--- config.mk ---
export PLATFORM = asap7
export DESIGN_NAME = srt_div_arbiter_flat
export DESIGN_NICKNAME = d
export VERILOG_FILES = /design/src/rtl/srt_div_arbiter_if.sv /design/src/rtl/srt_div_arbiter.sv /design/src/flat_wrapper.sv
export SDC_FILE = /design/constraint.sdc
export NUM_CORES = 1
export LEC_CHECK = 0
export ABC_CLOCK_PERIOD_IN_PS = 930
export BUFFER_PORTS_ARGS = -buffer_cell BUFx4_ASAP7_75t_R
export CORE_AREA = 1 1 16.6 16.8
export CORNER = WC
export CTS_CLUSTER_DIAMETER = 30
export CTS_CLUSTER_SIZE = 20
export DETAILED_ROUTE_END_ITERATION = 12
export DIE_AREA = 0 0 17.6 17.8
export PLACE_DENSITY = 0.86
export SYNTH_ARGS = -nofsm -noshare
export SYNTH_HDL_FRONTEND = slang
export SYNTH_SLANG_ARGS = --single-unit
--- constraint.sdc ---
# times in ps, capacitances in fF
create_clock -name clk -period 930 [get_ports clk]
set_clock_uncertainty 5 [all_clocks]
set_input_delay 139.5 -clock clk [delete_from_list [all_inputs] [get_ports clk]]
set_output_delay 139.5 -clock clk [all_outputs]
set_load 5 [all_outputs]
--- src/rtl/srt_div_arbiter_if.sv ---
// Bundle of the requester, response and divider-side signals of srt_div_arbiter.
//   req_*      : per-requester valid/ready operand channels (operands packed i*N +: N)
//   rsp_*      : single tagged result channel (valid/ready)
//   busy       : arbiter not idle
//   div_*      : connection to the shared Radix4SRTDivider instance
// Modport slave is the arbiter's view; master is the surrounding environment's view.
interface srt_div_arbiter_if #(
  parameter int unsigned N       = 32,
  parameter int unsigned NUM_REQ = 4,
  parameter int unsigned ID_W    = $clog2(NUM_REQ)
);
  logic [NUM_REQ-1:0]   req_valid;
  logic [NUM_REQ-1:0]   req_ready;
  logic [NUM_REQ*N-1:0] req_x;
  logic [NUM_REQ*N-1:0] req_y;
  logic [NUM_REQ-1:0]   req_signed;

  logic                 rsp_valid;
  logic                 rsp_ready;
  logic [ID_W-1:0]      rsp_id;
  logic [N-1:0]         rsp_q;
  logic [N-1:0]         rsp_r;
  logic                 rsp_dbz;
  logic                 rsp_timeout;
  logic                 busy;

  logic                 div_rst;
  logic                 div_start;
  logic                 div_signed;
  logic [N-1:0]         div_x;
  logic [N-1:0]         div_y;
  logic [N-1:0]         div_q;
  logic [N-1:0]         div_r;
  logic                 div_done;
  logic                 div_dbz;

  modport slave (
    input  req_valid, req_x, req_y, req_signed, rsp_ready,
           div_q, div_r, div_done, div_dbz,
    output req_ready, rsp_valid, rsp_id, rsp_q, rsp_r, rsp_dbz, rsp_timeout, busy,
           div_rst, div_start, div_signed, div_x, div_y
  );

  modport master (
    output req_valid, req_x, req_y, req_signed, rsp_ready,
           div_q, div_r, div_done, div_dbz,
    input  req_ready, rsp_valid, rsp_id, rsp_q, rsp_r, rsp_dbz, rsp_timeout, busy,
           div_rst, div_start, div_signed, div_x, div_y
  );
endinterface

--- src/rtl/srt_div_arbiter.sv ---
// Round-robin arbiter/sequencer sharing one Radix4SRTDivider among NUM_REQ requesters.
//   clk, rst : clock, synchronous active-high reset
//   bus      : srt_div_arbiter_if.slave (request channels, response channel, divider port)
// Flow: IDLE (grant) -> CLR (divider reset) -> LAUNCH (start) -> WAIT (done or watchdog)
// -> RESP (hold result until accepted). One operation in flight at a time.
module srt_div_arbiter #(
  parameter int unsigned N       = 32,
  parameter int unsigned NUM_REQ = 4,
  parameter int unsigned ID_W    = $clog2(NUM_REQ)
) (
  input logic               clk,
  input logic               rst,
  srt_div_arbiter_if.slave  bus
);
  localparam int unsigned WdLimit = (N + 1) / 2 + 4;
  localparam int unsigned WdW     = $clog2(WdLimit + 1);
  localparam int unsigned SumW    = ID_W + 1;
  localparam logic [SumW-1:0] NumReqS = SumW'(NUM_REQ);

  typedef enum logic [2:0] {StIdle, StClr, StLaunch, StWait, StResp} state_e;

  state_e          state_q, state_d;
  logic [ID_W-1:0] last_q, last_d;
  logic [ID_W-1:0] id_q, id_d;
  logic [N-1:0]    x_q, x_d, y_q, y_d;
  logic            sgn_q, sgn_d;
  logic [N-1:0]    q_q, q_d, r_q, r_d;
  logic            dbz_q, dbz_d, tmo_q, tmo_d;
  logic [WdW-1:0]  wd_q, wd_d;

  logic            gnt_vld;
  logic [ID_W-1:0] gnt_idx;
  logic [SumW-1:0] sum;
  logic            hs;

  logic [N-1:0] rx [NUM_REQ];
  logic [N-1:0] ry [NUM_REQ];

  for (genvar gi = 0; gi < NUM_REQ; gi++) begin : g_unpack
    assign rx[gi] = bus.req_x[gi*N +: N];
    assign ry[gi] = bus.req_y[gi*N +: N];
  end

  // First valid requester strictly after last_q, wrapping; last_q itself is checked last.
  always_comb begin
    gnt_vld = 1'b0;
    gnt_idx = '0;
    sum     = '0;
    for (int k = 1; k <= int'(NUM_REQ); k++) begin
      sum = {1'b0, last_q} + SumW'(k);
      if (sum >= NumReqS) sum = sum - NumReqS;
      if (!gnt_vld && bus.req_valid[sum[ID_W-1:0]]) begin
        gnt_vld = 1'b1;
        gnt_idx = sum[ID_W-1:0];
      end
    end
  end

  assign hs = (state_q == StIdle) && gnt_vld && !rst;

  always_comb begin
    bus.req_ready = '0;
    if (hs) bus.req_ready[gnt_idx] = 1'b1;
  end

  always_comb begin
    state_d = state_q;
    last_d  = last_q;
    id_d    = id_q;
    x_d     = x_q;
    y_d     = y_q;
    sgn_d   = sgn_q;
    q_d     = q_q;
    r_d     = r_q;
    dbz_d   = dbz_q;
    tmo_d   = tmo_q;
    wd_d    = wd_q;
    unique case (state_q)
      StIdle: begin
        if (gnt_vld) begin
          x_d     = rx[gnt_idx];
          y_d     = ry[gnt_idx];
          sgn_d   = bus.req_signed[gnt_idx];
          id_d    = gnt_idx;
          last_d  = gnt_idx;
          state_d = StClr;
        end
      end
      StClr:    state_d = StLaunch;
      StLaunch: begin
        wd_d    = '0;
        state_d = StWait;
      end
      StWait: begin
        if (bus.div_done) begin
          q_d     = bus.div_q;
          r_d     = bus.div_r;
          dbz_d   = bus.div_dbz;
          tmo_d   = 1'b0;
          state_d = StResp;
        end else if (wd_q == WdW'(WdLimit - 1)) begin
          // Divider never signalled done: report a timeout with zeroed results.
          q_d     = '0;
          r_d     = '0;
          dbz_d   = 1'b0;
          tmo_d   = 1'b1;
          state_d = StResp;
        end else begin
          wd_d = wd_q + WdW'(1);
        end
      end
      StResp: begin
        if (bus.rsp_ready) state_d = StIdle;
      end
      default: state_d = StIdle;
    endcase
  end

  always_ff @(posedge clk) begin
    if (rst) begin
      state_q <= StIdle;
      last_q  <= ID_W'(NUM_REQ - 1);
      id_q    <= '0;
      x_q     <= '0;
      y_q     <= '0;
      sgn_q   <= 1'b0;
      q_q     <= '0;
      r_q     <= '0;
      dbz_q   <= 1'b0;
      tmo_q   <= 1'b0;
      wd_q    <= '0;
    end else begin
      state_q <= state_d;
      last_q  <= last_d;
      id_q    <= id_d;
      x_q     <= x_d;
      y_q     <= y_d;
      sgn_q   <= sgn_d;
      q_q     <= q_d;
      r_q     <= r_d;
      dbz_q   <= dbz_d;
      tmo_q   <= tmo_d;
      wd_q    <= wd_d;
    end
  end

  assign bus.rsp_valid   = (state_q == StResp);
  assign bus.rsp_id      = id_q;
  assign bus.rsp_q       = q_q;
  assign bus.rsp_r       = r_q;
  assign bus.rsp_dbz     = dbz_q;
  assign bus.rsp_timeout = tmo_q;
  assign bus.busy        = (state_q != StIdle);
  assign bus.div_rst     = rst | (state_q == StClr);
  assign bus.div_start   = !rst && (state_q == StLaunch);
  // Operands stay on the divider inputs from CLR through RESP; the divider samples them late.
  assign bus.div_x       = x_q;
  assign bus.div_y       = y_q;
  assign bus.div_signed  = sgn_q;
endmodule

--- src/flat_wrapper.sv ---
// flat-port wrapper written by rule: the top's interface ports become plain ports
module srt_div_arbiter_flat 
#(
  parameter int unsigned N       = 32,
  parameter int unsigned NUM_REQ = 4,
  parameter int unsigned ID_W    = $clog2(NUM_REQ)
)
  (clk, rst, bus_req_valid, bus_req_x, bus_req_y, bus_req_signed, bus_rsp_ready, bus_div_q, bus_div_r, bus_div_done, bus_div_dbz, bus_req_ready, bus_rsp_valid, bus_rsp_id, bus_rsp_q, bus_rsp_r, bus_rsp_dbz, bus_rsp_timeout, bus_busy, bus_div_rst, bus_div_start, bus_div_signed, bus_div_x, bus_div_y);
  srt_div_arbiter_if #(.N(N), .NUM_REQ(NUM_REQ), .ID_W(ID_W)) bus_i ();
  input logic clk;
  input logic rst;
  input wire logic [$bits(bus_i.req_valid)-1:0] bus_req_valid;
  input wire logic [$bits(bus_i.req_x)-1:0] bus_req_x;
  input wire logic [$bits(bus_i.req_y)-1:0] bus_req_y;
  input wire logic [$bits(bus_i.req_signed)-1:0] bus_req_signed;
  input wire logic [$bits(bus_i.rsp_ready)-1:0] bus_rsp_ready;
  input wire logic [$bits(bus_i.div_q)-1:0] bus_div_q;
  input wire logic [$bits(bus_i.div_r)-1:0] bus_div_r;
  input wire logic [$bits(bus_i.div_done)-1:0] bus_div_done;
  input wire logic [$bits(bus_i.div_dbz)-1:0] bus_div_dbz;
  output wire logic [$bits(bus_i.req_ready)-1:0] bus_req_ready;
  output wire logic [$bits(bus_i.rsp_valid)-1:0] bus_rsp_valid;
  output wire logic [$bits(bus_i.rsp_id)-1:0] bus_rsp_id;
  output wire logic [$bits(bus_i.rsp_q)-1:0] bus_rsp_q;
  output wire logic [$bits(bus_i.rsp_r)-1:0] bus_rsp_r;
  output wire logic [$bits(bus_i.rsp_dbz)-1:0] bus_rsp_dbz;
  output wire logic [$bits(bus_i.rsp_timeout)-1:0] bus_rsp_timeout;
  output wire logic [$bits(bus_i.busy)-1:0] bus_busy;
  output wire logic [$bits(bus_i.div_rst)-1:0] bus_div_rst;
  output wire logic [$bits(bus_i.div_start)-1:0] bus_div_start;
  output wire logic [$bits(bus_i.div_signed)-1:0] bus_div_signed;
  output wire logic [$bits(bus_i.div_x)-1:0] bus_div_x;
  output wire logic [$bits(bus_i.div_y)-1:0] bus_div_y;
  assign bus_i.req_valid = bus_req_valid;
  assign bus_i.req_x = bus_req_x;
  assign bus_i.req_y = bus_req_y;
  assign bus_i.req_signed = bus_req_signed;
  assign bus_i.rsp_ready = bus_rsp_ready;
  assign bus_i.div_q = bus_div_q;
  assign bus_i.div_r = bus_div_r;
  assign bus_i.div_done = bus_div_done;
  assign bus_i.div_dbz = bus_div_dbz;
  assign bus_req_ready = bus_i.req_ready;
  assign bus_rsp_valid = bus_i.rsp_valid;
  assign bus_rsp_id = bus_i.rsp_id;
  assign bus_rsp_q = bus_i.rsp_q;
  assign bus_rsp_r = bus_i.rsp_r;
  assign bus_rsp_dbz = bus_i.rsp_dbz;
  assign bus_rsp_timeout = bus_i.rsp_timeout;
  assign bus_busy = bus_i.busy;
  assign bus_div_rst = bus_i.div_rst;
  assign bus_div_start = bus_i.div_start;
  assign bus_div_signed = bus_i.div_signed;
  assign bus_div_x = bus_i.div_x;
  assign bus_div_y = bus_i.div_y;
  srt_div_arbiter #(.N(N), .NUM_REQ(NUM_REQ), .ID_W(ID_W)) u_core (.clk(clk), .rst(rst), .bus(bus_i));
endmodule
==> results.ini, run 1 <==
[sta]
fin_ws_ps=215.0
setup_violations=0
slew_violations=0
rsz0062_at_grt=false
fin_tns_setup_ps=0
post-route-period-util_pct=76.88
holdWs_ps=53.43
timing.fmax_mhz=1399
period_minus_slack_ps=715.0
tightest_slew_ps=251.2
relSlewSlack_pct=21.49
hold_violations=0

[yosys]
synth_area_leaders=DFFHQNx1 (34%), OA211x2 (13%), AO21x1 (9.6%), BUFx6f (8.6%), AO221x1 (7.7%)
yosys.area.top_type=DFFHQNx1
syn-cell-area_um2=123.4
synth-seq-cells=143
avgSynthCellArea_um2=0.1236
syn_inst=998
synth_warnings=1
yosysSeqAreaShare_pct=33.79
ys_types=26
synth_top_area_share_pct=33.79
synth_nets=1331

[routing]
ant_nets=0
vias=11219
drt-initial-drc-count=340
viasPerCell=7.663
m2_length_um=1144
wl_um=3830
drc_errors=0
wire_per_inst_um=2.616
dr.pass1.iters=4
wl_m3_um=1570
route.m4.wl_um=665

[placement]
dp_slack_ps=269.6
dp.cells=1432
dp_hpwl_um=2872
io_buffers=473
dpl_cell_area_um2=158.3
gp_congestion=0.5967

[cells_and_area]
antennaDiodeCount=0
nFillCells=1234
finalInstanceArea_um2=166.1
layoutNonFillerInstCount=1464
syn2layout_area_growth_pct=34.62
nets=1668
fin_util_pct=68.21
drive_above_1_share_pct=55.34

[worst_hold_path]
hold_path.class=in2reg

[cts]
h-tree-depth=4
clkTransAtPathRegs_ps=24
clock-root-buffer=BUFx4
clkSinkCount=143
ctsResizeCount=0
cts_tree=done
cts_buffers=17
postCtsHoldBufs=0
clock_path_buffers=2
insertion_delay_ps=124
postCtsSetupRepairBufs=0

[critical_path]
path_class=reg2out
critPathMaxFanout=44
start_kind=register
required_ps=786
critical_path_arrival_ps=570
critPathCaptureType=output port

[power_and_ir_drop]
power_uw=517.5
pwr_density_cell_nw_per_um2=3116
leakage_nw=2355
vdd_drop_max_mv=1.525

[global_routing]
grt_pass1_vias=10374
track_usage_pct=14.34
grt_start_max_net_pins=95
grt_pass1_wl_um=5657
grt-ovfl-total=0

[floorplanning]
start_util_pct=50.66
dieArea_um2=313.3
die_y_um=17.80
rows=58
core_um2=243.5
io_pins=474
die_x_um=17.60

[run]
cap_violations=0

[run_status]
status=completed

==> worst max-delay path, stage by stage (launching register included) <==
cell,delay [ps]
DFFHQNx1,120
NAND2x1,43
AND2x2,37
OA211x2,129
AND2x2,64
BUFx4,44
==> cells in the mapped netlist, drive strengths merged <==
master / instances
BUF: 169
INV: 152
DFFHQN: 143
AO21: 136
OA211: 134
AND2: 74
AO32: 66
AO221: 65
AND3: 9
OA21: 9
NAND2: 8
OR3: 8
NOR2: 7
OAI21: 5
OR2: 5
AOI21: 2
AND5: 1
AO22: 1
AOI211: 1
AOI221: 1
OR4: 1
XNOR2: 1
==> cells by family (layout without fill, tap and decap cells) <==
family | after synthesis | in the layout | share of synthesized area [%]
AOI/OAI and AO/OA | 420 | 420 | 38.05
xor gates and xnor gates | 1 | 1 | 0.1300
buffers and inverters | 321 | 671 | 19.93
DFF | 143 | 143 | 33.79
and+or+nand+nor | 113 | 113 | 8.094
==> layout make-up <==
cell class                 instances  area, um2  area share (%)
clock buffer                      19      4.243           2.554
clock inverter                    13      3.543           2.133
sequential                       143      41.70           25.10
inverter                         152      6.721           4.046
tap                              116      3.383           2.036
multi-input combinational        534      57.10           34.37
timing repair buffer             487      49.43           29.76
==> per-layer routing <==
metal / track usage, % / part of all wire (%) / vias up
M7: 0 / 0 / -
M6: 0 / 0 / 0
M5: 9.775 / 12 / 0
M4: 9.245 / 17 / 322
M3: 24.43 / 41 / 1036
M2: 28.48 / 30 / 5661
M1: - / - / 4200
==> path summary, 6_finish.rpt <==
kind | startpoint | endpoint | cells past startpoint | slack (ps)
worst min register to register | u_core.bus.div_y[6] | u_core.bus.div_y[6] | 1 | 86
worst max register to register | u_core.last_q[0] | u_core.bus.div_x[22] | 7 | 292
worst min-delay path | rst | u_core.state_q[2] | 2 | 53
worst max-delay path | u_core.last_q[0] | bus_req_ready[3] | 5 | 215
==> cell usage in the layout (no fill, tap or decap), types with 2 or more instances in the layout <==
master / synthesis / layout
AO21x1: 136 / 136
OA211x2: 134 / 134
INVx2: 1 / 2
INVx1: 151 / 149
AO32x1: 66 / 66
BUFx2: 76 / 7
INVx3: 0 / 2
BUFx24: 0 / 2
CKINVDCx8: 0 / 2
BUFx10: 0 / 16
BUFx4: 0 / 474
AO221x1: 65 / 65
AND3x1: 9 / 9
CKINVDCx5p33: 0 / 5
DFFHQNx1: 143 / 143
OAI21x1: 5 / 5
BUFx3: 20 / 6
NOR2x1: 6 / 6
OR2x2: 5 / 5
AOI21x1: 2 / 2
CKINVDCx6p67: 0 / 3
AND2x2: 74 / 74
NAND2x1: 8 / 8
OR3x1: 8 / 8
OA21x2: 9 / 9
==> flip-flops by register name (all words and copies together), names as in the netlist <==
name / count
u_core.bus.div_x: 32
u_core.bus.div_y: 32
u_core.bus.rsp_q: 32
u_core.bus.rsp_r: 32
u_core.wd_q: 5
u_core.state_q: 3
u_core.bus.rsp_id: 2
u_core.last_q: 2
u_core.bus.div_signed: 1
u_core.bus.rsp_dbz: 1
u_core.bus.rsp_timeout: 1
==> report_power, final <==
| group | internal, mW | total [mW] | switching [mW] |
|---|---|---|---|
| clock network | 0.0847 | 0.154 | 0.0689 |
| logic | 0.101 | 0.193 | 0.0905 |
| registers | 0.165 | 0.170 | 0.00460 |
(Power assumes the default switching activity.)
==> run 2, diff against run 1 <==
ABC_CLOCK_PERIOD_IN_PS = 619   (was 930)
CORE_AREA = 1 1 17.9 18.1   (was 1 1 16.6 16.8)
DIE_AREA = 0 0 18.9 19.1   (was 0 0 17.6 17.8)
PLACE_DENSITY = 0.79   (was 0.86)
clock period = 619 ps   (was 930 ps; I/O delays follow)
==> results.ini, run 2 (synthesis gave the netlist of run 1 again) <==
[critical_path]
critical_path_arrival_ps=494
required_ps=521
crit-reg2reg-launch=u_core.last_q[0]
critPathTopFamily=buffers and inverters
path_class=reg2out
critPathCaptureType=output port
critPathBufInv=3
cpMaxStageDelayCell=DFFHQNx2
critPathMaxFanout=65
crit_start=u_core.last_q[0]
start_kind=register
path_cells=INVx1 > OAI21x1 > OA211x2 > BUFx8 > AND2x2 > BUFx4
cpPeakStageDelay_ps=108

[global_routing]
grt_pass1_wl_um=5738
grt_start_max_net_pins=66
grt_pass1_vias=10431
track_usage_pct=12.64
grt-ovfl-total=0

[cts]
clkSinkCount=143
clkTransAtPathRegs_ps=28
clock-root-buffer=BUFx4
clock_path_buffers=2
cts_buffers=17
cts_tree=done
h-tree-depth=4
insertion_delay_ps=125

[placement]
dp_slack_ps=84.96
dp.cells=1454
gp_congestion=0.5936
dp_hpwl_um=2989
io_buffers=473

[floorplanning]
dieArea_um2=361.0
start_util_pct=43.06
io_pins=474
core_um2=286.6
rows=63
die_x_um=18.90
die_y_um=19.10

[cells_and_area]
final_common_cell=BUFx4
layout_common_cells=BUFx4 (474), INVx1 (149), DFFHQNx1 (141), AO21x1 (136), OA211x2 (134)
syn2layout_area_growth_pct=35.84
nets=1683
drive_above_1_share_pct=55.98
layoutNonFillerInstCount=1489
antennaDiodeCount=0

[power_and_ir_drop]
clock_power_share_pct=28.9
power.internal_uw=510.5
pwr_density_cell_nw_per_um2=4606
netSwitchingFraction_pct=33.56
combPwrFrac_pct=38.1
leakage_nw=2380
vdd_drop_max_mv=1.910
pwr-share-seq_pct=33.1
switchingPower_uw=259.1
power_uw=772.0

[sta]
slew_violations=0
setup_violations=0
holdWs_ps=15.15
fin_tns_setup_ps=0
hold_violations=0
period_minus_slack_ps=592.3
post-route-period-util_pct=95.69
rsz0062_at_grt=false
relSlewSlack_pct=28.02
tightest_slew_ps=230.3
fin_ws_ps=26.69
timing.fmax_mhz=1688

[routing]
vias=11070
dr.pass1.iters=4
m2_length_um=1277
ant_nets=0
wl_m3_um=1593
drc_errors=0
drt-initial-drc-count=352
viasPerCell=7.435
route.m4.wl_um=632
wire_per_inst_um=2.586
top_layer_used=M7
wl_um=3850

[worst_hold_path]
worstHoldStart=bus_rsp_ready
hold_path.class=in2reg

[run]
cap_violations=0

[run_status]
status=completed

run 2: cell count changes in the layout (fill, tap and decap cells not counted), sizes merged:
cell | previous run | this run
CKINVDC | 10 | 11
BUF | 506 | 519
INV | 155 | 156
run 2: tightest hold or removal path, delay by kind of cell:
family / cells / cell delay, ps
buf+inv: 1 / 28
compound gates: 1 / 16
simple gates: 1 / 29
run 2: metal layers:
layer / up-vias / global-route usage, %
M1: 4230 / -
M2: 5636 / 25.22
M3: 951 / 22.00
M4: 249 / 8.869
M5: 2 / 6.923
M6: 2 / 0
M7: - / 0
run 2: area by class of cell:
class,count,area (um2)
Clock inverter,15,4.199
Fill cell,1504,119.0
Sequential cell,143,41.73
Tap cell,126,3.674
Timing Repair Buffer,502,50.83
Clock buffer,17,3.368
Inverter,152,6.721
Multi-Input combinational cell,534,57.10
run 2: final timing paths:
path / cells past startpoint / slack (ps) / endpoint
setup / recovery: 6 / 27 / bus_req_ready[3]
hold / removal: 3 / 15 / u_core.state_q[2]
setup reg to reg: 8 / 84 / u_core.bus.div_signed
hold reg to reg: 1 / 86 / u_core.bus.div_y[6]
run 2: power by group through the flow:
| stage | sequential [mW] | clock (mW) | combinational [mW] |
|---|---|---|---|
| after floorplan | 0.262 | 0 | 0.242 |
| after global placement | 0.263 | 0 | 0.291 |
| after detailed placement | 0.263 | 0 | 0.292 |
| after CTS | 0.256 | 0.225 | 0.293 |
| after global routing | 0.256 | 0.233 | 0.305 |
| final | 0.255 | 0.223 | 0.294 |
run 2: repair_timing:
action,CTS,global route
hold buffers,1,0
hold endpoints to repair,1,0
setup buffers,1,1
gates resized for setup,3,0
setup endpoints to repair,1,1
run 2: stage by stage:
stage               instance area [um2]  utilization (%)
floorplan                         123.4                -
global placement                  159.8            55.74
detailed placement                159.8            55.74
global route                      167.6            58.49
finish                            167.6            58.49
CTS                               167.5            58.46
